This design was run with a modified .lib file in place of the original IHP SG13G2 PDK's. Gate delays, capacitances and power were changed (see the excerpt below), so these are not the results of the original IHP SG13G2. The PDK's .lef, .gds and wire RC files are unchanged.

<file path="config.mk">
export PLATFORM = ihp-sg13g2
export DESIGN_NAME = dec_bist_ctrl_flat
export DESIGN_NICKNAME = d
export VERILOG_FILES = /design/src/rtl/dec_pkg.sv /design/src/rtl/dec_bist_ctrl_if.sv /design/src/rtl/dec_onehot_chk.sv /design/src/rtl/dec_bist_ctrl.sv /design/src/flat_wrapper.sv
export SDC_FILE = /design/constraint.sdc
export NUM_CORES = 1
export LEC_CHECK = 0
export ABC_AREA = 0
export BUFFER_PORTS_ARGS = -buffer_cell sg13g2_buf_2
export CAP_MARGIN = 25
export CORE_ASPECT_RATIO = 0.9
export CORE_MARGIN = 20
export CORE_UTILIZATION = 30
export CTS_CLUSTER_SIZE = 6
export DETAILED_ROUTE_END_ITERATION = 12
export LIB_FILES = /design/modified/sg13g2_stdcell_typ_1p20V_25C.lib
export PLACE_DENSITY_LB_ADDON = 0.05
export SYNTH_ARGS = -nofsm -noshare
export SYNTH_HDL_FRONTEND = slang
export SYNTH_SLANG_ARGS = --single-unit
</file>
<file path="constraint.sdc">
create_clock -name clk -period 1.7 [get_ports clk]
set_input_delay 0.17 -clock clk [delete_from_list [all_inputs] [get_ports clk]]
set_output_delay 0.17 -clock clk [all_outputs]
set_load 0.02 [all_outputs]
</file>
<file path="src/rtl/dec_pkg.sv">
// Shared types and helpers for decoder BIST sequencing: FSM states, widths and
// the golden one-hot pattern a 4-to-16 decoder must produce.
package dec_pkg;

  localparam int unsigned CodeW = 4;
  localparam int unsigned OutW  = 16;

  typedef enum logic [1:0] {
    StIdle,
    StSettle,
    StSample,
    StDone
  } state_e;

  function automatic logic [OutW-1:0] onehot_exp(logic [CodeW-1:0] code);
    logic [OutW-1:0] one;
    one = {{(OutW-1){1'b0}}, 1'b1};
    return one << code;
  endfunction

endpackage

</file>
<file path="src/rtl/dec_bist_ctrl_if.sv">
// Bundle between the BIST controller (master) and the decoder-under-test
// harness (slave): select code out, decoder outputs back, scan status/results.
interface dec_bist_ctrl_if;
  import dec_pkg::*;

  logic                 start;
  logic                 X;
  logic                 Y;
  logic                 Z;
  logic                 W;
  logic [OutW-1:0]      D;
  logic                 busy;
  logic                 done;
  logic                 pass;
  logic [OutW-1:0]      fault_map;
  logic [CodeW-1:0]     first_fail;
  logic [CodeW:0]       fail_count;

  modport master (
    input  start, D,
    output X, Y, Z, W, busy, done, pass, fault_map, first_fail, fail_count
  );

  modport slave (
    output start, D,
    input  X, Y, Z, W, busy, done, pass, fault_map, first_fail, fail_count
  );

endinterface

</file>
<file path="src/rtl/dec_onehot_chk.sv">
// Flags a decoder response that is not exactly the one-hot pattern for code.
module dec_onehot_chk
  import dec_pkg::*;
(
  input  logic [CodeW-1:0] code,
  input  logic [OutW-1:0]  D,
  output logic             err
);

  always_comb begin
    err = (D != onehot_exp(code));
  end

endmodule

</file>
<file path="src/rtl/dec_bist_ctrl.sv">
// Sequences all 16 select codes into an external 4-to-16 decoder, waits
// SETTLE_CYCLES per code, samples D and accumulates a per-code fault map.
module dec_bist_ctrl
  import dec_pkg::*;
#(
  parameter int unsigned SETTLE_CYCLES = 2
) (
  input  logic            clk,
  input  logic            rst,
  dec_bist_ctrl_if.master bus
);

  localparam logic [3:0]       SettleInit = 4'(SETTLE_CYCLES);
  localparam state_e           FirstSt    = (SETTLE_CYCLES == 0) ? StSample : StSettle;
  localparam logic [CodeW-1:0] LastCode   = {CodeW{1'b1}};

  state_e           state_q, state_d;
  logic [CodeW-1:0] code_q;
  logic [3:0]       cnt_q;
  logic [OutW-1:0]  fault_map_q;
  logic [CodeW-1:0] first_fail_q;
  logic [CodeW:0]   fail_count_q;
  logic             done_q;
  logic             pass_q;
  logic             err;
  logic             start_ok;

  dec_onehot_chk u_chk (
    .code (code_q),
    .D    (bus.D),
    .err  (err)
  );

  // start is only honoured when no scan is in flight.
  assign start_ok = bus.start && ((state_q == StIdle) || (state_q == StDone));

  always_ff @(posedge clk or posedge rst) begin
    if (rst) begin
      state_q <= StIdle;
    end else begin
      state_q <= state_d;
    end
  end

  always_comb begin
    state_d = state_q;
    case (state_q)
      StIdle, StDone: begin
        if (bus.start) state_d = FirstSt;
      end
      StSettle: begin
        if (cnt_q <= 4'd1) state_d = StSample;
      end
      StSample: begin
        state_d = (code_q == LastCode) ? StDone : FirstSt;
      end
      default: state_d = StIdle;
    endcase
  end

  always_ff @(posedge clk or posedge rst) begin
    if (rst) begin
      code_q       <= '0;
      cnt_q        <= '0;
      fault_map_q  <= '0;
      first_fail_q <= '0;
      fail_count_q <= '0;
      done_q       <= 1'b0;
      pass_q       <= 1'b0;
    end else begin
      case (state_q)
        StIdle, StDone: begin
          if (start_ok) begin
            code_q       <= '0;
            cnt_q        <= SettleInit;
            fault_map_q  <= '0;
            first_fail_q <= '0;
            fail_count_q <= '0;
            done_q       <= 1'b0;
            pass_q       <= 1'b0;
          end
        end
        StSettle: begin
          cnt_q <= cnt_q - 4'd1;
        end
        StSample: begin
          if (err) begin
            fault_map_q[code_q] <= 1'b1;
            fail_count_q        <= fail_count_q + 1'b1;
            if (fail_count_q == '0) first_fail_q <= code_q;
          end
          if (code_q != LastCode) begin
            code_q <= code_q + 1'b1;
            cnt_q  <= SettleInit;
          end else begin
            done_q <= 1'b1;
            // Fold in the final sample, whose count update lands on this same edge.
            pass_q <= (fail_count_q == '0) && !err;
          end
        end
        default: ;
      endcase
    end
  end

  always_comb begin
    bus.busy       = (state_q == StSettle) || (state_q == StSample);
    bus.X          = code_q[3];
    bus.Y          = code_q[2];
    bus.Z          = code_q[1];
    bus.W          = code_q[0];
    bus.done       = done_q;
    bus.pass       = pass_q;
    bus.fault_map  = fault_map_q;
    bus.first_fail = first_fail_q;
    bus.fail_count = fail_count_q;
  end

endmodule

</file>
<file path="src/flat_wrapper.sv">
// flat-port wrapper written by rule: the top's interface ports become plain ports
module dec_bist_ctrl_flat import dec_pkg::*;
#(
  parameter int unsigned SETTLE_CYCLES = 2
)
  (clk, rst, bus_start, bus_D, bus_X, bus_Y, bus_Z, bus_W, bus_busy, bus_done, bus_pass, bus_fault_map, bus_first_fail, bus_fail_count);
  dec_bist_ctrl_if bus_i ();
  input  logic clk;
  input  logic rst;
  input wire logic [$bits(bus_i.start)-1:0] bus_start;
  input wire logic [$bits(bus_i.D)-1:0] bus_D;
  output wire logic [$bits(bus_i.X)-1:0] bus_X;
  output wire logic [$bits(bus_i.Y)-1:0] bus_Y;
  output wire logic [$bits(bus_i.Z)-1:0] bus_Z;
  output wire logic [$bits(bus_i.W)-1:0] bus_W;
  output wire logic [$bits(bus_i.busy)-1:0] bus_busy;
  output wire logic [$bits(bus_i.done)-1:0] bus_done;
  output wire logic [$bits(bus_i.pass)-1:0] bus_pass;
  output wire logic [$bits(bus_i.fault_map)-1:0] bus_fault_map;
  output wire logic [$bits(bus_i.first_fail)-1:0] bus_first_fail;
  output wire logic [$bits(bus_i.fail_count)-1:0] bus_fail_count;
  assign bus_i.start = bus_start;
  assign bus_i.D = bus_D;
  assign bus_X = bus_i.X;
  assign bus_Y = bus_i.Y;
  assign bus_Z = bus_i.Z;
  assign bus_W = bus_i.W;
  assign bus_busy = bus_i.busy;
  assign bus_done = bus_i.done;
  assign bus_pass = bus_i.pass;
  assign bus_fault_map = bus_i.fault_map;
  assign bus_first_fail = bus_i.first_fail;
  assign bus_fail_count = bus_i.fail_count;
  dec_bist_ctrl #(.SETTLE_CYCLES(SETTLE_CYCLES)) u_core (.clk(clk), .rst(rst), .bus(bus_i));
endmodule
</file>
<file path="ihp-sg13g2_excerpts/config.mk">
# Some lines of ihp-sg13g2/config.mk
# The design's config.mk overrides what is set with ?=.
export DONT_USE_CELLS += \
sg13g2_lgcp_1 \
sg13g2_sighold \
sg13g2_slgcp_1 \
sg13g2_dfrbp_2
export IO_PLACER_V ?= Metal2
export IO_PLACER_H ?= Metal3
export CORE_MARGIN ?= 17.5
export PLACE_DENSITY ?= 0.65
export MIN_ROUTING_LAYER    ?= Metal2
export MAX_ROUTING_LAYER    ?= Metal5
</file>
<file path="ihp-sg13g2_excerpts/tech.lef">
# Some lines of ihp-sg13g2/lef/sg13g2_tech.lef
LAYER Metal1
  TYPE ROUTING ;
  DIRECTION HORIZONTAL ;
  PITCH 0.42 ;
  WIDTH 0.16 ;
END Metal1
LAYER Metal2
  TYPE ROUTING ;
  DIRECTION VERTICAL ;
  PITCH 0.48 ;
  WIDTH 0.20 ;
END Metal2
LAYER Metal3
  TYPE ROUTING ;
  DIRECTION HORIZONTAL ;
  PITCH 0.42 ;
  WIDTH 0.20 ;
END Metal3
LAYER Metal4
  TYPE ROUTING ;
  DIRECTION VERTICAL ;
  PITCH 0.48 ;
  WIDTH 0.20 ;
END Metal4
LAYER Metal5
  TYPE ROUTING ;
  DIRECTION HORIZONTAL ;
  PITCH 0.42 ;
  WIDTH 0.20 ;
END Metal5
# Some lines of ihp-sg13g2/lef/sg13g2_stdcell.lef
SITE CoreSite
  CLASS CORE ;
  SIZE 0.48 BY 3.78 ;
END CoreSite
</file>
<file path="ihp-sg13g2_excerpts/setRC.tcl">
# Some lines of ihp-sg13g2/setRC.tcl
# Resistance in kohm and capacitance in pF, per um of wire. Final timing uses extracted values instead.
set_layer_rc -layer Metal2 -resistance 2.53519E-03 -capacitance 1.69121E-04
set_layer_rc -layer Metal3 -resistance 1.54329E-03 -capacitance 1.82832E-04
set_layer_rc -layer Metal4 -resistance 6.31424E-04 -capacitance 1.66454E-04
set_layer_rc -layer Metal5 -resistance 6.84051E-04 -capacitance 8.57431E-05
set_wire_rc -signal -resistance 2.07259E-03 -capacitance 1.73072E-04
set_wire_rc -clock -resistance 2.48603E-03 -capacitance 1.44812E-04
</file>
<file path="ihp-sg13g2_excerpts/modified/cells.lib">
/* modified .lib (not the original values) */
/* An excerpt, not the whole library; the values are the modified ones that the flow read. It holds,
   for a selection of cell families, the type with the most instances after synthesis of run 1. Some
   cells of the worst setup path after synthesis of run 1 are included. Delay tables are given for
   some arcs of that path, cut to the rows and columns near its slews and loads. Of an arc's
   conditions, only those that set its delay on the path are kept. Further tables are examples, with
   their first few index points only. Other cells, attributes and tables are omitted. */
/* /design/modified/sg13g2_stdcell_typ_1p20V_25C.lib (modified) */
library (sg13g2_stdcell_typ_1p20V_25C) {
  delay_model : table_lookup;
  capacitive_load_unit (1,pf);
  leakage_power_unit : "1pW";
  time_unit : "1ns";
  voltage_unit : "1V";
  input_threshold_pct_fall : 50;
  input_threshold_pct_rise : 50;
  nom_voltage : 1.2;
  output_threshold_pct_fall : 50;
  output_threshold_pct_rise : 50;
  slew_lower_threshold_pct_fall : 20;
  slew_lower_threshold_pct_rise : 20;
  slew_upper_threshold_pct_fall : 80;
  slew_upper_threshold_pct_rise : 80;
  power_lut_template (POWER_7x7ds1) {
    variable_1 : input_transition_time;
    variable_2 : total_output_net_capacitance;
  }
  lu_table_template (TIMING_DELAY_7x7ds1) {
    variable_1 : input_net_transition;
    variable_2 : total_output_net_capacitance;
  }
  power_lut_template (passive_POWER_7x1ds1) {
    variable_1 : input_transition_time;
  }
  cell (sg13g2_a21oi_1) {
    area : 9.072;
    cell_leakage_power : 270.166;
    pin (Y) {
      direction : "output";
      function : "!((A1*A2)+B1)";
      max_capacitance : 0.3;
    }
    pin (A1) {
      direction : "input";
      capacitance : 0.00397837;
    }
    pin (A2) {
      direction : "input";
      capacitance : 0.00402533;
    }
    pin (B1) {
      direction : "input";
      capacitance : 0.00379934;
    }
  }
  cell (sg13g2_a221oi_1) {
    area : 14.5152;
    pin (Y) {
      direction : "output";
      function : "!((A1*A2)+(B1*B2)+C1)";
      max_capacitance : 0.3;
      timing () {
        related_pin : "A1";
        timing_sense : negative_unate;
        timing_type : combinational;
        when : "(A2 * !B1 * !B2 * !C1)";
        cell_fall (TIMING_DELAY_7x7ds1) {
          index_1 ("0.0186, 0.0966, 0.174");
          index_2 ("0.001, 0.0234");
          values ( \
            "0.0569554, 0.168055", \
            "0.0970481, 0.214811", \
            "0.124008, 0.257543" \
          );
        }
      }
    }
    pin (A1) {
      direction : "input";
      capacitance : 0.00391585;
    }
    pin (A2) {
      direction : "input";
      capacitance : 0.00396326;
    }
    pin (B1) {
      direction : "input";
      capacitance : 0.00386038;
    }
    pin (B2) {
      direction : "input";
      capacitance : 0.00398718;
    }
    pin (C1) {
      direction : "input";
      capacitance : 0.00376979;
    }
  }
  cell (sg13g2_and2_1) {
    area : 9.072;
    cell_leakage_power : 199.535;
    pin (X) {
      direction : "output";
      function : "(A*B)";
      max_capacitance : 0.3;
    }
    pin (A) {
      direction : "input";
      capacitance : 0.00292394;
    }
    pin (B) {
      direction : "input";
      capacitance : 0.00291654;
    }
  }
  cell (sg13g2_and4_1) {
    area : 14.5152;
    pin (X) {
      direction : "output";
      function : "(A*B*C*D)";
      max_capacitance : 0.3;
      timing () {
        related_pin : "A";
        timing_sense : positive_unate;
        timing_type : combinational;
        cell_fall (TIMING_DELAY_7x7ds1) {
          index_1 ("0.0186, 0.0966");
          index_2 ("0.001, 0.0234");
          values ( \
            "0.0559199, 0.10607", \
            "0.0873697, 0.138662" \
          );
        }
      }
    }
    pin (A) {
      direction : "input";
      capacitance : 0.00272524;
    }
    pin (B) {
      direction : "input";
      capacitance : 0.00287016;
    }
    pin (C) {
      direction : "input";
      capacitance : 0.00286487;
    }
    pin (D) {
      direction : "input";
      capacitance : 0.00287402;
    }
  }
  cell (sg13g2_buf_4) {
    area : 14.5152;
    pin (X) {
      direction : "output";
      function : "A";
      max_capacitance : 1.2;
      timing () {
        related_pin : "A";
        timing_sense : positive_unate;
        timing_type : combinational;
        cell_rise (TIMING_DELAY_7x7ds1) {
          index_1 ("0.0186, 0.0966");
          index_2 ("0.001, 0.0936");
          values ( \
            "0.0843266, 0.174302", \
            "0.133949, 0.225331" \
          );
        }
      }
    }
    pin (A) {
      direction : "input";
      capacitance : 0.00325789;
    }
  }
  cell (sg13g2_buf_8) {
    area : 23.5872;
    cell_leakage_power : 1710.94;
    pin (X) {
      direction : "output";
      function : "A";
      max_capacitance : 2.4;
    }
    pin (A) {
      direction : "input";
      capacitance : 0.00753789;
    }
  }
  cell (sg13g2_dfrbpq_1) {
    area : 48.9888;
    cell_leakage_power : 765.774;
    pin (Q) {
      direction : "output";
      function : "IQ";
      max_capacitance : 0.3;
      timing () {
        related_pin : "CLK";
        timing_sense : non_unate;
        timing_type : rising_edge;
        cell_rise (TIMING_DELAY_7x7ds1) {
          index_1 ("0.0186, 0.0966");
          index_2 ("0.0234, 0.039");
          values ( \
            "0.250358, 0.299305", \
            "0.293463, 0.342541" \
          );
        }
      }
    }
    pin (CLK) {
      direction : "input";
      capacitance : 0.0034898;
      internal_power () {
        rise_power (passive_POWER_7x1ds1) {
          index_1 ("0.0186, 0.0966, 0.174");
          values ( \
            "0.0161283, 0.0155643, 0.0156029" \
          );
        }
      }
    }
    pin (D) {
      direction : "input";
      capacitance : 0.00178872;
    }
    pin (RESET_B) {
      direction : "input";
      capacitance : 0.00640919;
    }
    ff (IQ,IQN) {
      clear : "RESET_B'";
      clocked_on : "CLK";
      next_state : "D";
    }
  }
  cell (sg13g2_inv_1) {
    area : 5.4432;
    cell_leakage_power : 127.896;
    pin (Y) {
      direction : "output";
      function : "!(A)";
      max_capacitance : 0.3;
      timing () {
        related_pin : "A";
        timing_sense : negative_unate;
        timing_type : combinational;
        cell_rise (TIMING_DELAY_7x7ds1) {
          index_1 ("0.0186, 0.0966");
          index_2 ("0.001, 0.0234, 0.039");
          values ( \
            "0.0259115, 0.10697, 0.161453", \
            "0.0501901, 0.160498, 0.217151" \
          );
        }
      }
    }
    pin (A) {
      direction : "input";
      capacitance : 0.00321154;
    }
  }
  cell (sg13g2_mux2_1) {
    area : 18.144;
    cell_leakage_power : 305.46;
    pin (X) {
      direction : "output";
      function : "(!S*A0)+(S*A1)";
      max_capacitance : 0.3;
      timing () {
        related_pin : "A0";
        timing_sense : positive_unate;
        timing_type : combinational;
        cell_rise (TIMING_DELAY_7x7ds1) {
          index_1 ("0.0186, 0.0966");
          index_2 ("0.001, 0.0234, 0.039");
          values ( \
            "0.0676534, 0.128128, 0.16614", \
            "0.0980647, 0.158824, 0.196918" \
          );
        }
      }
    }
    pin (A0) {
      direction : "input";
      capacitance : 0.00314202;
    }
    pin (A1) {
      direction : "input";
      capacitance : 0.00325961;
    }
    pin (S) {
      direction : "input";
      capacitance : 0.00570685;
    }
  }
  cell (sg13g2_nand2_1) {
    area : 7.2576;
    cell_leakage_power : 105.619;
    pin (Y) {
      direction : "output";
      function : "!(A*B)";
      max_capacitance : 0.3;
      internal_power () {
        related_pin : "B";
        rise_power (POWER_7x7ds1) {
          index_1 ("0.0186, 0.0966, 0.174");
          index_2 ("0.001, 0.0234, 0.039");
          values ( \
            "0.0022826, 0.00245524, 0.00242636", \
            "0.00210409, 0.00229595, 0.00230203", \
            "0.00224022, 0.00222379, 0.00226721" \
          );
        }
      }
    }
    pin (A) {
      direction : "input";
      capacitance : 0.00378057;
    }
    pin (B) {
      direction : "input";
      capacitance : 0.00390134;
    }
  }
  cell (sg13g2_nand4_1) {
    area : 10.8864;
    pin (Y) {
      direction : "output";
      function : "!(A*B*C*D)";
      max_capacitance : 0.3;
      timing () {
        related_pin : "D";
        timing_sense : negative_unate;
        timing_type : combinational;
        cell_fall (TIMING_DELAY_7x7ds1) {
          index_1 ("0.0186, 0.0966, 0.174");
          index_2 ("0.001, 0.0234, 0.039");
          values ( \
            "0.111161, 0.349593, 0.513808", \
            "0.145784, 0.38858, 0.553279", \
            "0.16951, 0.420004, 0.585425" \
          );
        }
      }
    }
    pin (A) {
      direction : "input";
      capacitance : 0.00376105;
    }
    pin (B) {
      direction : "input";
      capacitance : 0.00394355;
    }
    pin (C) {
      direction : "input";
      capacitance : 0.00396808;
    }
    pin (D) {
      direction : "input";
      capacitance : 0.00392914;
    }
  }
  cell (sg13g2_nor2_1) {
    area : 7.2576;
    cell_leakage_power : 126.873;
    pin (Y) {
      direction : "output";
      function : "!(A+B)";
      max_capacitance : 0.3;
    }
    pin (A) {
      direction : "input";
      capacitance : 0.00285824;
    }
    pin (B) {
      direction : "input";
      capacitance : 0.00274392;
    }
  }
  cell (sg13g2_nor2b_2) {
    area : 12.7008;
    pin (Y) {
      direction : "output";
      function : "!(A+!B_N)";
      max_capacitance : 0.6;
      timing () {
        related_pin : "B_N";
        timing_sense : positive_unate;
        timing_type : combinational;
        cell_rise (TIMING_DELAY_7x7ds1) {
          index_1 ("0.0186, 0.0966, 0.174");
          index_2 ("0.001, 0.0468");
          values ( \
            "0.0848419, 0.231101", \
            "0.125911, 0.272297", \
            "0.153176, 0.300419" \
          );
        }
      }
    }
    pin (A) {
      direction : "input";
      capacitance : 0.00533135;
    }
    pin (B_N) {
      direction : "input";
      capacitance : 0.00251964;
    }
  }
  cell (sg13g2_o21ai_1) {
    area : 9.072;
    cell_leakage_power : 248.214;
    pin (Y) {
      direction : "output";
      function : "!((A1+A2)*B1)";
      max_capacitance : 0.3;
      timing () {
        related_pin : "A2";
        timing_sense : negative_unate;
        timing_type : combinational;
        cell_rise (TIMING_DELAY_7x7ds1) {
          index_1 ("0.174, 0.3294");
          index_2 ("0.001, 0.0234");
          values ( \
            "0.171496, 0.453136", \
            "0.218555, 0.555357" \
          );
        }
      }
      internal_power () {
        related_pin : "B1";
        rise_power (POWER_7x7ds1) {
          index_1 ("0.0186, 0.0966, 0.174");
          index_2 ("0.001, 0.0234, 0.039");
          values ( \
            "0.00188149, 0.00245205, 0.00244358", \
            "0.0017111, 0.00218983, 0.00223313", \
            "0.00187584, 0.00202912, 0.00218061" \
          );
        }
      }
    }
    pin (A1) {
      direction : "input";
      capacitance : 0.00323669;
    }
    pin (A2) {
      direction : "input";
      capacitance : 0.00320698;
    }
    pin (B1) {
      direction : "input";
      capacitance : 0.00308124;
    }
  }
  cell (sg13g2_or2_1) {
    area : 9.072;
    cell_leakage_power : 236.684;
    pin (X) {
      direction : "output";
      function : "(A+B)";
      max_capacitance : 0.3;
    }
    pin (A) {
      direction : "input";
      capacitance : 0.00227125;
    }
    pin (B) {
      direction : "input";
      capacitance : 0.00211335;
    }
  }
  cell (sg13g2_or4_1) {
    area : 14.5152;
    pin (X) {
      direction : "output";
      function : "(A+B+C+D)";
      max_capacitance : 0.3;
      timing () {
        related_pin : "C";
        timing_sense : positive_unate;
        timing_type : combinational;
        cell_fall (TIMING_DELAY_7x7ds1) {
          index_1 ("0.0186, 0.0966");
          index_2 ("0.001, 0.0234");
          values ( \
            "0.216109, 0.32874", \
            "0.249425, 0.362886" \
          );
        }
      }
    }
    pin (A) {
      direction : "input";
      capacitance : 0.00238082;
    }
    pin (B) {
      direction : "input";
      capacitance : 0.00229738;
    }
    pin (C) {
      direction : "input";
      capacitance : 0.00226724;
    }
    pin (D) {
      direction : "input";
      capacitance : 0.00219171;
    }
  }
  cell (sg13g2_xor2_1) {
    area : 14.5152;
    cell_leakage_power : 251.351;
    pin (X) {
      direction : "output";
      function : "(A^B)";
      max_capacitance : 0.3;
      timing () {
        related_pin : "A";
        timing_sense : non_unate;
        timing_type : combinational;
        cell_rise (TIMING_DELAY_7x7ds1) {
          index_1 ("0.0186, 0.0966, 0.174");
          index_2 ("0.001, 0.0234, 0.039");
          values ( \
            "0.0880893, 0.286, 0.421549", \
            "0.131009, 0.33565, 0.471641", \
            "0.157275, 0.377445, 0.514574" \
          );
        }
      }
    }
    pin (A) {
      direction : "input";
      capacitance : 0.00574527;
    }
    pin (B) {
      direction : "input";
      capacitance : 0.00513561;
    }
  }
}
</file>
The following results are with the modified .lib, not the original.
# Cells and area after synthesis of run 1, for the excerpt's cell types
# cell_type n total_area_um2
set synth_cells_by_type {}
lappend synth_cells_by_type {o21ai_1 42 381.0}
lappend synth_cells_by_type {dfrbpq_1 37 1812.6}
lappend synth_cells_by_type {nand2_1 27 196.0}
lappend synth_cells_by_type {inv_1 20 108.9}
lappend synth_cells_by_type {nor2_1 17 123.4}
lappend synth_cells_by_type {mux2_1 8 145.2}
lappend synth_cells_by_type {a21oi_1 8 72.6}
lappend synth_cells_by_type {buf_8 6 141.5}
lappend synth_cells_by_type {or2_1 6 54.4}
lappend synth_cells_by_type {or4_1 5 72.6}
lappend synth_cells_by_type {and2_1 5 45.4}
lappend synth_cells_by_type {nand4_1 4 43.5}
lappend synth_cells_by_type {buf_4 3 43.5}
lappend synth_cells_by_type {a221oi_1 2 29.0}
lappend synth_cells_by_type {xor2_1 2 29.0}
lappend synth_cells_by_type {nor2b_2 2 25.4}
lappend synth_cells_by_type {and4_1 1 14.5}
lappend synth_cells_by_type {{other types (16)} 69 725.5}
lappend synth_cells_by_type {{all cells} 264 4064.0}

# Cell delays on the worst setup path before layout of run 1
# No wires, ideal clock.
dict set report synth_launch {
  kind {reg-to-reg}
  launch_clk_at_ns 0.0000
}
# cell_type arc edge_in_out input_slew_ns fanout output_load_pF cell_delay_ns t_out_ns
set synth_arcs {}
lappend synth_arcs {dfrbpq_1 CLK->Q rise->rise 0.0000 2 0.0353 0.2772 0.2772}
lappend synth_arcs {buf_16 A->X rise->rise 0.1702 10 0.0370 0.1479 0.4251}
lappend synth_arcs {nor2b_2 B_N->Y rise->rise 0.0361 6 0.0212 0.1585 0.5836}
lappend synth_arcs {a221oi_1 A1->Y rise->fall 0.1295 1 0.0022 0.1153 0.6989}
lappend synth_arcs {or4_1 C->X fall->fall 0.0891 1 0.0027 0.2550 0.9539}
lappend synth_arcs {and4_1 A->X fall->fall 0.0538 1 0.0038 0.0765 1.0304}
lappend synth_arcs {nand4_1 B->Y fall->rise 0.0237 1 0.0034 0.0536 1.0840}
lappend synth_arcs {buf_4 A->X rise->rise 0.0678 10 0.0410 0.1549 1.2390}
lappend synth_arcs {nand4_1 D->Y rise->fall 0.0696 3 0.0091 0.2209 1.4598}
lappend synth_arcs {o21ai_1 A2->Y fall->rise 0.1834 1 0.0018 0.1842 1.6440}
dict set report synth_capture {
  arrival_ns 1.6440
  required_time_ns 1.5293
  path_slack_ns -0.1147
}

The following results are with the modified .lib, not the original.
==> results of run 1 <==
-- per-stage QoR --
stage,hold slack [ns],total power (uW),cells,util
floorplan,0.351,2750,264,-
global placement,0.342,3120,370,0.377
detailed placement,0.337,3120,370,0.377
CTS,0.287,3820,391,0.399
global route,0.304,3960,394,0.405
finish,0.290,3800,394,0.405
-- cell type report --
| class | instances | area, um^2 |
|---|---|---|
| Fill cell | 859 | 7700 |
| Multi-Input combinational cell | 191 | 1890 |
| Sequential cell | 37 | 1820 |
| Timing Repair Buffer | 130 | 1230 |
| Clock buffer | 16 | 203 |
| Inverter | 20 | 109 |
-- critical path, cell delays in order (launching register included) --
cell and delay, ns:
dfrbpq_2 0.29, buf_8 0.13, buf_2 0.10, mux2_1 0.14
or3_1 0.17, o21ai_1 0.09, and4_1 0.17, nand4_1 0.19
buf_8 0.17, buf_8 0.09, nand4_1 0.05, buf_2 0.12
o21ai_1 0.10
-- sequential cells by signal, summed over array words and instances (netlist names) --
name                   count
u_core.bus.first_fail      4
u_core.bus.fail_count      5
u_core.state_q             2
u_core.cnt_q               4
u_core.code_q              4
u_core.bus.fault_map      16
u_core.bus.done            1
u_core.bus.pass            1
-- layout by cell type (no fill, tap or decap), types with 9 or more instances in the layout --
master and n:
buf_1 58, o21ai_1 42, nand3_1 12, buf_4 15, dfrbpq_1 33, inv_1 20
nor2_1 17, nor3_1 9, nand2_1 26, buf_8 9, buf_2 64
-- worst max-delay path by stage --
stage                     start                        to  slack (ns)  cells past startpoint
3_3_place_gp   u_core.code_q[2]  u_core.bus.fail_count[1]       -0.27                     10
4_1_cts        u_core.code_q[2]  u_core.bus.fault_map[14]       -0.23                     11
3_5_place_dp   u_core.code_q[1]  u_core.bus.fail_count[1]       -0.30                     10
2_1_floorplan  u_core.code_q[2]  u_core.bus.fail_count[1]       0.006                      9
5_1_grt        u_core.code_q[2]  u_core.bus.fault_map[14]       -0.38                     11
6_report       u_core.code_q[2]  u_core.bus.fault_map[14]       -0.25                     12
-- what timing repair did --
item | in CTS | in global routing
gates resized for setup | 9 | 13
pin swaps | 13 | 9
cloned | 0 | 0
endpoints found under the setup margin | 27 | 29
hold endpoints to repair | 0 | 0
setup buffers | 6 | 3
-- layer usage --
layer,wire length [um],global-route usage,up-vias
Metal5,0,0,-
Metal4,69,0,0
Metal1,-,-,1192
Metal3,4690,0.0989,16
Metal2,4840,0.124,945
-- cells by family (layout without fill, tap and decap cells) --
kind of cell,after synthesis,count (layout),share of synthesized area
and+or+nand+nor,116,116,0.259
AOI/OAI and AO/OA,64,64,0.153
DFF,37,37,0.446
buffers and inverters,36,166,0.0951
muxes,8,8,0.0357
xor gates and xnor gates,3,3,0.0107
-- report_power, final --
part | internal, uW | switching (uW) | total [uW]
registers | 1990 | 86.9 | 2070
clock network | 420 | 248 | 668
logic | 564 | 491 | 1060
total | 2970 | 826 | 3800
==> results.sh, run 1 <==
export IMPL_io_buffers=50
export IMPL_fp_dieArea_mm2=0.0245
export IMPL_antenna_found_initial=0
export IMPL_synth_common_cells="o21ai_1, dfrbpq_1, nand2_1"
export IMPL_drv_fanout=0
export IMPL_track_usage=0.0551
export IMPL_grt_setup_unrepaired="true"
export IMPL_holdPathStages=4
export IMPL_dr_pass1_iters=4
export IMPL_gp_congestion=0.492
export IMPL_finalSetupTns_ns=-4.90
export IMPL_cp_arrival_ns=2.07
export IMPL_hold_violations=0
export IMPL_fin_skew_ns=0.0123
export IMPL_finalSetupViolations=26
export IMPL_fin_crit_sh=1.15
export IMPL_grt_pass1_wl_um=15100
export IMPL_diodes=0
export IMPL_worst_pin_slew_ns=0.326
export IMPL_syn_area_mm2=0.00406
export IMPL_yosysUniqueCellTypes=33
export IMPL_worstReg2RegStart="u_core.code_q[2]"
export IMPL_ant_nets=0
export IMPL_cts_inserted_buffers=9
export IMPL_max_cap_viol_count=0
export IMPL_max_freq_ghz=0.514
export IMPL_synth_top_cell_area_share=0.446
export IMPL_startpoint_type="register"
export IMPL_r2r_slack_ns=-0.25
export IMPL_crit_type="register to register"
export IMPL_grt_pass1_vias=2381
export IMPL_dr_total_vias=2153
export IMPL_grt_max_degree=9
export IMPL_p_leak_uw=1.03
export IMPL_cts_path_max_buffers=2
export IMPL_initial_core_util=0.314
export IMPL_ctsHoldBuffers=0
export IMPL_yosysTopAreaCell="dfrbpq_1"
export IMPL_clk_pin_slew_ns=0.06
export IMPL_ys_flop_type="dfrbpq_1"
export IMPL_routed_wl_um=9600
export IMPL_clock_latency_ns=0.28
export IMPL_drc_errors=0
export IMPL_slew_viol_final=0
export IMPL_synthTopCellsByArea="dfrbpq_1, o21ai_1, nand2_1, mux2_1, buf_8"
export IMPL_peakVddDrop_mv=9.28
export IMPL_drt_iter0_drc=84
export IMPL_dieHeight_um=150
export IMPL_core_mm2=0.0130
export IMPL_end_kind="register"
export IMPL_synth_seq_cells=37
export IMPL_regToRegEndpoint="u_core.bus.fault_map[14]"
export IMPL_hold_path_class="input pin to register"
export IMPL_ff2ff_path_depth=12
export IMPL_maxSlewHeadroom=0.870
export IMPL_htreeDepth=3
export IMPL_period_needed_ns=1.95
export IMPL_synth_nets=283
export IMPL_drt_vias_per_instance=5.46
export IMPL_yosysMostFrequentCell="o21ai_1"
export IMPL_nWellTaps=0
export IMPL_crit_required_ns=1.83
export IMPL_placed_area_mm2=0.00488
export IMPL_cts_tree="done"
export IMPL_outcome="finished with violations"
export IMPL_ys_seq_area_frac=0.446
export IMPL_hpwlAfterDp_um=7540
export IMPL_core_rowCount=28
export IMPL_clock_sinks=37
export IMPL_wl_per_cell_um=24.4
export IMPL_violations="negative setup slack"
export IMPL_min_from="bus_start"
export IMPL_yosysWarnings=1
export IMPL_fin_nets=408
export IMPL_powerDensity_mw_per_mm2=723
export IMPL_critPathMaxFanout=7
export IMPL_stdcell_area_mm2=0.00525
export IMPL_ios=51
export IMPL_postSynthAreaPerCell_um2=15.4
export IMPL_post_place_ws_ns=-0.304
export IMPL_setup_ws_ns=-0.247
export IMPL_synthCells=264
export IMPL_min_to="u_core.state_q[1]"
export IMPL_cts_root_buf="buf_4"
export IMPL_overflow=0
export IMPL_drive_gt1_frac=0.256
export IMPL_die_w_um=163
export IMPL_area_delta_synth_final_pct=29.2
Power figures use the tool's default switching activity.
==> inputs of run 2 (changes only) <==
--- a/config.mk
+++ b/config.mk
@@ -10,7 +10,7 @@
 export CAP_MARGIN = 25
 export CORE_ASPECT_RATIO = 0.9
 export CORE_MARGIN = 20
-export CORE_UTILIZATION = 30
+export CORE_UTILIZATION = 50
 export CTS_CLUSTER_SIZE = 6
 export DETAILED_ROUTE_END_ITERATION = 12
 export LIB_FILES = /design/modified/sg13g2_stdcell_typ_1p20V_25C.lib
The following results are with the modified .lib, not the original.
==> results.sh, run 2 (synthesized netlist as in run 1, its figures left out) <==
export IMPL_intPower_uw=2910
export IMPL_cts_tree="done"
export IMPL_final_common_cell="buf_2"
export IMPL_fp_dieArea_mm2=0.0170
export IMPL_fillers=369
export IMPL_initial_core_util=0.541
export IMPL_max_cap_viol_count=0
export IMPL_pwr_share_seq=0.561
export IMPL_hpwlAfterDp_um=6890
export IMPL_clock_latency_ns=0.27
export IMPL_fin_crit_sh=1.16
export IMPL_grt_max_degree=9
export IMPL_hold_violations=0
export IMPL_slowest_stage="dfrbpq_2"
export IMPL_crit_type="register to register"
export IMPL_finalSetupViolations=26
export IMPL_p_comb_frac=0.264
export IMPL_wl_metal2_um=4570
export IMPL_maxSlewHeadroom=0.865
export IMPL_drt_vias_per_instance=5.72
export IMPL_grt_pass1_wl_um=13900
export IMPL_most_common_layout_cells="buf_2, buf_1, o21ai_1"
export IMPL_stdcell_area_mm2=0.00529
export IMPL_diodes=0
export IMPL_track_usage=0.0721
export IMPL_cp_arrival_ns=2.07
export IMPL_dr_pass1_iters=4
export IMPL_largest_reg_flops=16
export IMPL_period_needed_ns=1.97
export IMPL_hold_path_class="input pin to register"
export IMPL_switchingPower_uw=778
export IMPL_drc_errors=0
export IMPL_crit_buf_inv=4
export IMPL_cts_root_buf="buf_4"
export IMPL_drv_fanout=0
export IMPL_worst_hold_slack_ns=0.292
export IMPL_core_rowCount=21
export IMPL_wl_metal4_um=156
export IMPL_cts_inserted_buffers=9
export IMPL_overflow=0
export IMPL_setup_ws_ns=-0.267
export IMPL_route_metal3_wl_um=4100
export IMPL_cts_path_max_buffers=2
export IMPL_min_from="bus_start"
export IMPL_powerDensity_mw_per_mm2=697
export IMPL_gp_congestion=0.504
export IMPL_fin_nets=404
export IMPL_p_sw_frac=0.211
export IMPL_pwr_share_clk=0.175
export IMPL_p_leak_uw=0.353
export IMPL_crit_required_ns=1.81
export IMPL_wl_per_cell_um=22.6
export IMPL_clk_pin_slew_ns=0.06
export IMPL_worstReg2RegStart="u_core.code_q[1]"
export IMPL_clock_sinks=37
export IMPL_peakVddDrop_mv=6.43
export IMPL_end_kind="register"
export IMPL_routed_wl_um=8830
export IMPL_fin_skew_ns=0.00766
export IMPL_final_util=0.705
export IMPL_grt_pass1_vias=2281
export IMPL_worst_pin_slew_ns=0.338
export IMPL_slowest_delay_ns=0.26
export IMPL_drt_iter0_drc=112
export IMPL_critPathMaxFanout=8
export IMPL_htreeDepth=3
export IMPL_cp_cell_sequence="buf_2, buf_8, nor2b_1, a22oi_1, o21ai_1, and4_1, nand4_1, buf_8, buf_16, nor2b_2, o21ai_1"
export IMPL_core_mm2=0.00751
export IMPL_startpoint_type="register"
export IMPL_nWellTaps=0
export IMPL_cpLargestDelayFamily="simple AND/OR/NAND/NOR gates"
export IMPL_area_delta_synth_final_pct=30.3
export IMPL_slew_viol_final=0
export IMPL_die_w_um=135
export IMPL_ant_nets=0
export IMPL_placed_cells=367
export IMPL_placed_area_mm2=0.00484
export IMPL_antenna_found_initial=0
export IMPL_max_freq_ghz=0.508
export IMPL_dr_total_vias=2231
export IMPL_drive_gt1_frac=0.254
export IMPL_violations="negative setup slack"
export IMPL_final_cells=390
export IMPL_ios=51
export IMPL_outcome="finished with violations"
export IMPL_critPathLaunch="u_core.code_q[1]"
export IMPL_io_buffers=50
export IMPL_dieHeight_um=126
export IMPL_grt_setup_unrepaired="true"
[run 2: cell count changes in the layout (fill, tap and decap cells not counted), sizes merged]
| cell | delta |
|---|---|
| buf | -4 |
[run 2: timing repair]
| item | CTS | global route |
|---|---|---|
| endpoints found under the setup margin | 26 | 31 |
| gates resized for setup | 10 | 17 |
| pin swaps | 10 | 8 |
| hold buffers | 0 | 0 |
| setup buffers | 7 | 2 |
[run 2: final cells by class]
class | instances | area [um^2] | share of cell area
clock buffer | 16 | 203 | 0.0384
inverter | 20 | 109 | 0.0206
multi-input combinational | 191 | 1900 | 0.359
sequential | 37 | 1820 | 0.344
timing repair buffer | 126 | 1260 | 0.238
[run 2: final timing paths]
| kind | slack [ns] | end | cells past startpoint |
|---|---|---|---|
| setup / recovery | -0.27 | u_core.bus.first_fail[2] | 11 |
| hold / removal | 0.29 | u_core.state_q[1] | 4 |
| setup reg to reg | -0.27 | u_core.bus.first_fail[2] | 11 |
| hold reg to reg | 0.36 | u_core.bus.pass | 1 |
| max in group asynchronous | 0.96 | u_core.state_q[0] | 3 |
| min in group asynchronous | 0.32 | u_core.bus.fault_map[3] | 2 |
[run 2: power groups by stage]
| stage | clock network, uW | registers [uW] | logic (uW) |
|---|---|---|---|
| after floorplan | 0 | 2120 | 628 |
| after global placement | 0 | 2090 | 923 |
| after detailed placement | 0 | 2100 | 930 |
| after CTS | 657 | 2070 | 947 |
| after global routing | 689 | 2080 | 1060 |
| final | 646 | 2070 | 975 |
[run 2: through the flow]
step                      setup slack [ns]  TNS, ns  power [uW]
after floorplan                    0.00608        0        2750
after global placement              -0.309    -4.89        3020
after detailed placement            -0.299    -5.32        3020
after CTS                           -0.239    -5.03        3670
after global routing                -0.485   -10.94        3830
final                               -0.267    -5.58        3690
[run 2: worst register-to-register path, stage by stage (launching register included)]
cell and delay, ns:
dfrbpq_2 0.26, buf_2 0.12, buf_8 0.09, nor2b_1 0.11, a22oi_1 0.08, o21ai_1 0.21, and4_1 0.18, nand4_1 0.21
buf_8 0.17, buf_16 0.10, nor2b_2 0.11, o21ai_1 0.16
[run 2: per-layer routing]
layer | GRT usage | share of wire | up-vias
Metal3 | 0.123 | 0.46 | 38
Metal2 | 0.170 | 0.52 | 1008
Metal4 | 0 | 0.018 | 0
Metal1 | - | - | 1185
Metal5 | 0 | 0 | -
==> inputs of run 3 (changes only) <==
--- a/config.mk
+++ b/config.mk
@@ -10,7 +10,7 @@
 export CAP_MARGIN = 25
 export CORE_ASPECT_RATIO = 0.9
 export CORE_MARGIN = 20
-export CORE_UTILIZATION = 50
+export CORE_UTILIZATION = 40
 export CTS_CLUSTER_SIZE = 6
 export DETAILED_ROUTE_END_ITERATION = 12
 export LIB_FILES = /design/modified/sg13g2_stdcell_typ_1p20V_25C.lib
The following results are with the modified .lib, not the original.
==> results.sh, run 3 (synthesized netlist as in run 1, its figures left out) <==
export IMPL_outcome="finished with violations"
export IMPL_violations="negative setup slack"
export IMPL_grt_max_degree=9
export IMPL_slowest_stage="or4_1"
export IMPL_clock_sinks=37
export IMPL_final_common_cell="buf_2"
export IMPL_stdcell_area_mm2=0.00533
export IMPL_clk_pin_slew_ns=0.06
export IMPL_finalSetupViolations=26
export IMPL_crit_cells=13
export IMPL_clock_latency_ns=0.28
export IMPL_ff_latch_area_mm2=0.00182
export IMPL_largest_reg_flops=16
export IMPL_slew_viol_final=0
export IMPL_slowest_delay_ns=0.26
export IMPL_grt_pass1_wl_um=14500
export IMPL_fin_crit_sh=1.21
export IMPL_area_delta_synth_final_pct=31.1
export IMPL_final_cells=398
export IMPL_hpwlAfterDp_um=7120
export IMPL_crit_buf_inv=6
export IMPL_grt_pass1_vias=2338
export IMPL_crit_required_ns=1.84
export IMPL_cts_root_buf="buf_4"
export IMPL_cp_arrival_ns=2.20
export IMPL_end_kind="register"
export IMPL_wl_per_cell_um=23.5
export IMPL_cpLargestDelayFamily="buffers and inverters"
export IMPL_drive_gt1_frac=0.276
export IMPL_io_buffers=50
export IMPL_r2r_slack_ns=-0.36
export IMPL_antenna_found_initial=0
export IMPL_max_cap_viol_count=0
export IMPL_p_leak_uw=0.602
export IMPL_placed_area_mm2=0.00490
export IMPL_diodes=0
export IMPL_maxSlewHeadroom=0.877
export IMPL_regToRegEndpoint="u_core.bus.fail_count[1]"
export IMPL_routed_wl_um=9370
export IMPL_drc_errors=0
export IMPL_core_mm2=0.00962
export IMPL_dr_pass1_iters=4
export IMPL_fp_dieArea_mm2=0.0198
export IMPL_hold_violations=0
export IMPL_multi_input_area_mm2=0.00191
export IMPL_fillers=585
export IMPL_worst_pin_slew_ns=0.309
export IMPL_period_needed_ns=2.06
export IMPL_ios=51
export IMPL_ant_nets=0
export IMPL_die_w_um=146
export IMPL_min_from="bus_start"
export IMPL_cts_path_max_buffers=2
export IMPL_worstReg2RegStart="u_core.code_q[1]"
export IMPL_fin_nets=412
export IMPL_startpoint_type="register"
export IMPL_peakVddDrop_mv=6.11
export IMPL_placed_cells=371
export IMPL_initial_core_util=0.422
export IMPL_ctsHoldBuffers=0
export IMPL_min_to="u_core.state_q[1]"
export IMPL_hold_path_class="input pin to register"
export IMPL_most_common_layout_cells="buf_2, buf_1, o21ai_1"
export IMPL_dr_total_vias=2209
export IMPL_cts_tree="done"
export IMPL_critPathLaunch="u_core.code_q[1]"
export IMPL_powerDensity_mw_per_mm2=710
export IMPL_fin_skew_ns=0.00769
export IMPL_crit_type="register to register"
export IMPL_core_rowCount=24
export IMPL_cts_inserted_buffers=9
export IMPL_overflow=0
export IMPL_holdPathStages=4
export IMPL_drv_fanout=0
export IMPL_setup_ws_ns=-0.362
export IMPL_track_usage=0.0650
export IMPL_cp_cell_sequence="buf_2, nand3b_1, xnor2_1, or4_1, a21oi_2, nand4_1, buf_2, buf_2, buf_8, buf_8, buf_8, a22oi_1, o21ai_1"
export IMPL_dieHeight_um=136
export IMPL_drt_iter0_drc=94
export IMPL_htreeDepth=3
export IMPL_gp_congestion=0.508
export IMPL_max_freq_ghz=0.485
export IMPL_drt_vias_per_instance=5.55
export IMPL_critPathMaxFanout=7
export IMPL_grt_setup_unrepaired="true"
export IMPL_nWellTaps=0
export IMPL_ff2ff_path_depth=13
==> run 3: layout make-up <==
| cell class | instances | share of cell area |
|---|---|---|
| sequential | 37 | 0.342 |
| timing repair buffer | 134 | 0.241 |
| inverter | 20 | 0.0208 |
| clock buffer | 16 | 0.0381 |
| multi-input combinational | 191 | 0.359 |
==> run 3: stage by stage <==
stage / hold slack, ns / setup WS [ns] / power [uW] / util / TNS (ns)
final: 0.299 / -0.362 / 3790 / 0.554 / -8.45
after global routing: 0.305 / -0.463 / 3930 / 0.554 / -10.75
after CTS: 0.292 / -0.274 / 3740 / 0.535 / -5.63
after detailed placement: 0.325 / -0.355 / 3060 / 0.509 / -6.81
after global placement: 0.328 / -0.306 / 3060 / 0.509 / -5.92
after floorplan: 0.351 / 0.00608 / 2750 / - / 0
==> run 3: timing repair <==
action                     4_1_cts  5_1_grt
setup endpoints to repair       26       29
setup buffers                    5        9
pin swaps                       10       19
gates cloned                     0        0
resized for setup                5       22
==> run 3: metal layers <==
| layer | global-route usage | routed length, um | up-vias |
|---|---|---|---|
| Metal5 | 0 | 0 | - |
| Metal4 | 0 | 49 | 0 |
| Metal3 | 0.111 | 4420 | 14 |
| Metal2 | 0.154 | 4900 | 992 |
| Metal1 | - | - | 1203 |
==> run 3: how the worst max path moves through the flow <==
stage	to
floorplan	u_core.bus.fail_count[1]
global placement	u_core.bus.first_fail[0]
detailed placement	u_core.bus.first_fail[0]
CTS	u_core.bus.first_fail[0]
global route	u_core.bus.fault_map[0]
finish	u_core.bus.fail_count[1]
==> run 3: power breakdown <==
| group | internal (uW) | total, uW | switching, uW |
|---|---|---|---|
| combinational | 568 | 1060 | 489 |
| sequential | 1990 | 2070 | 81.1 |
| clock | 419 | 660 | 240 |
| total | 2980 | 3790 | 810 |
==> run 3: worst min-delay path: stages <==
cell	delay (ns)
buf_2	0.09
mux2_1	0.10
nand2b_1	0.10
o21ai_1	0.07
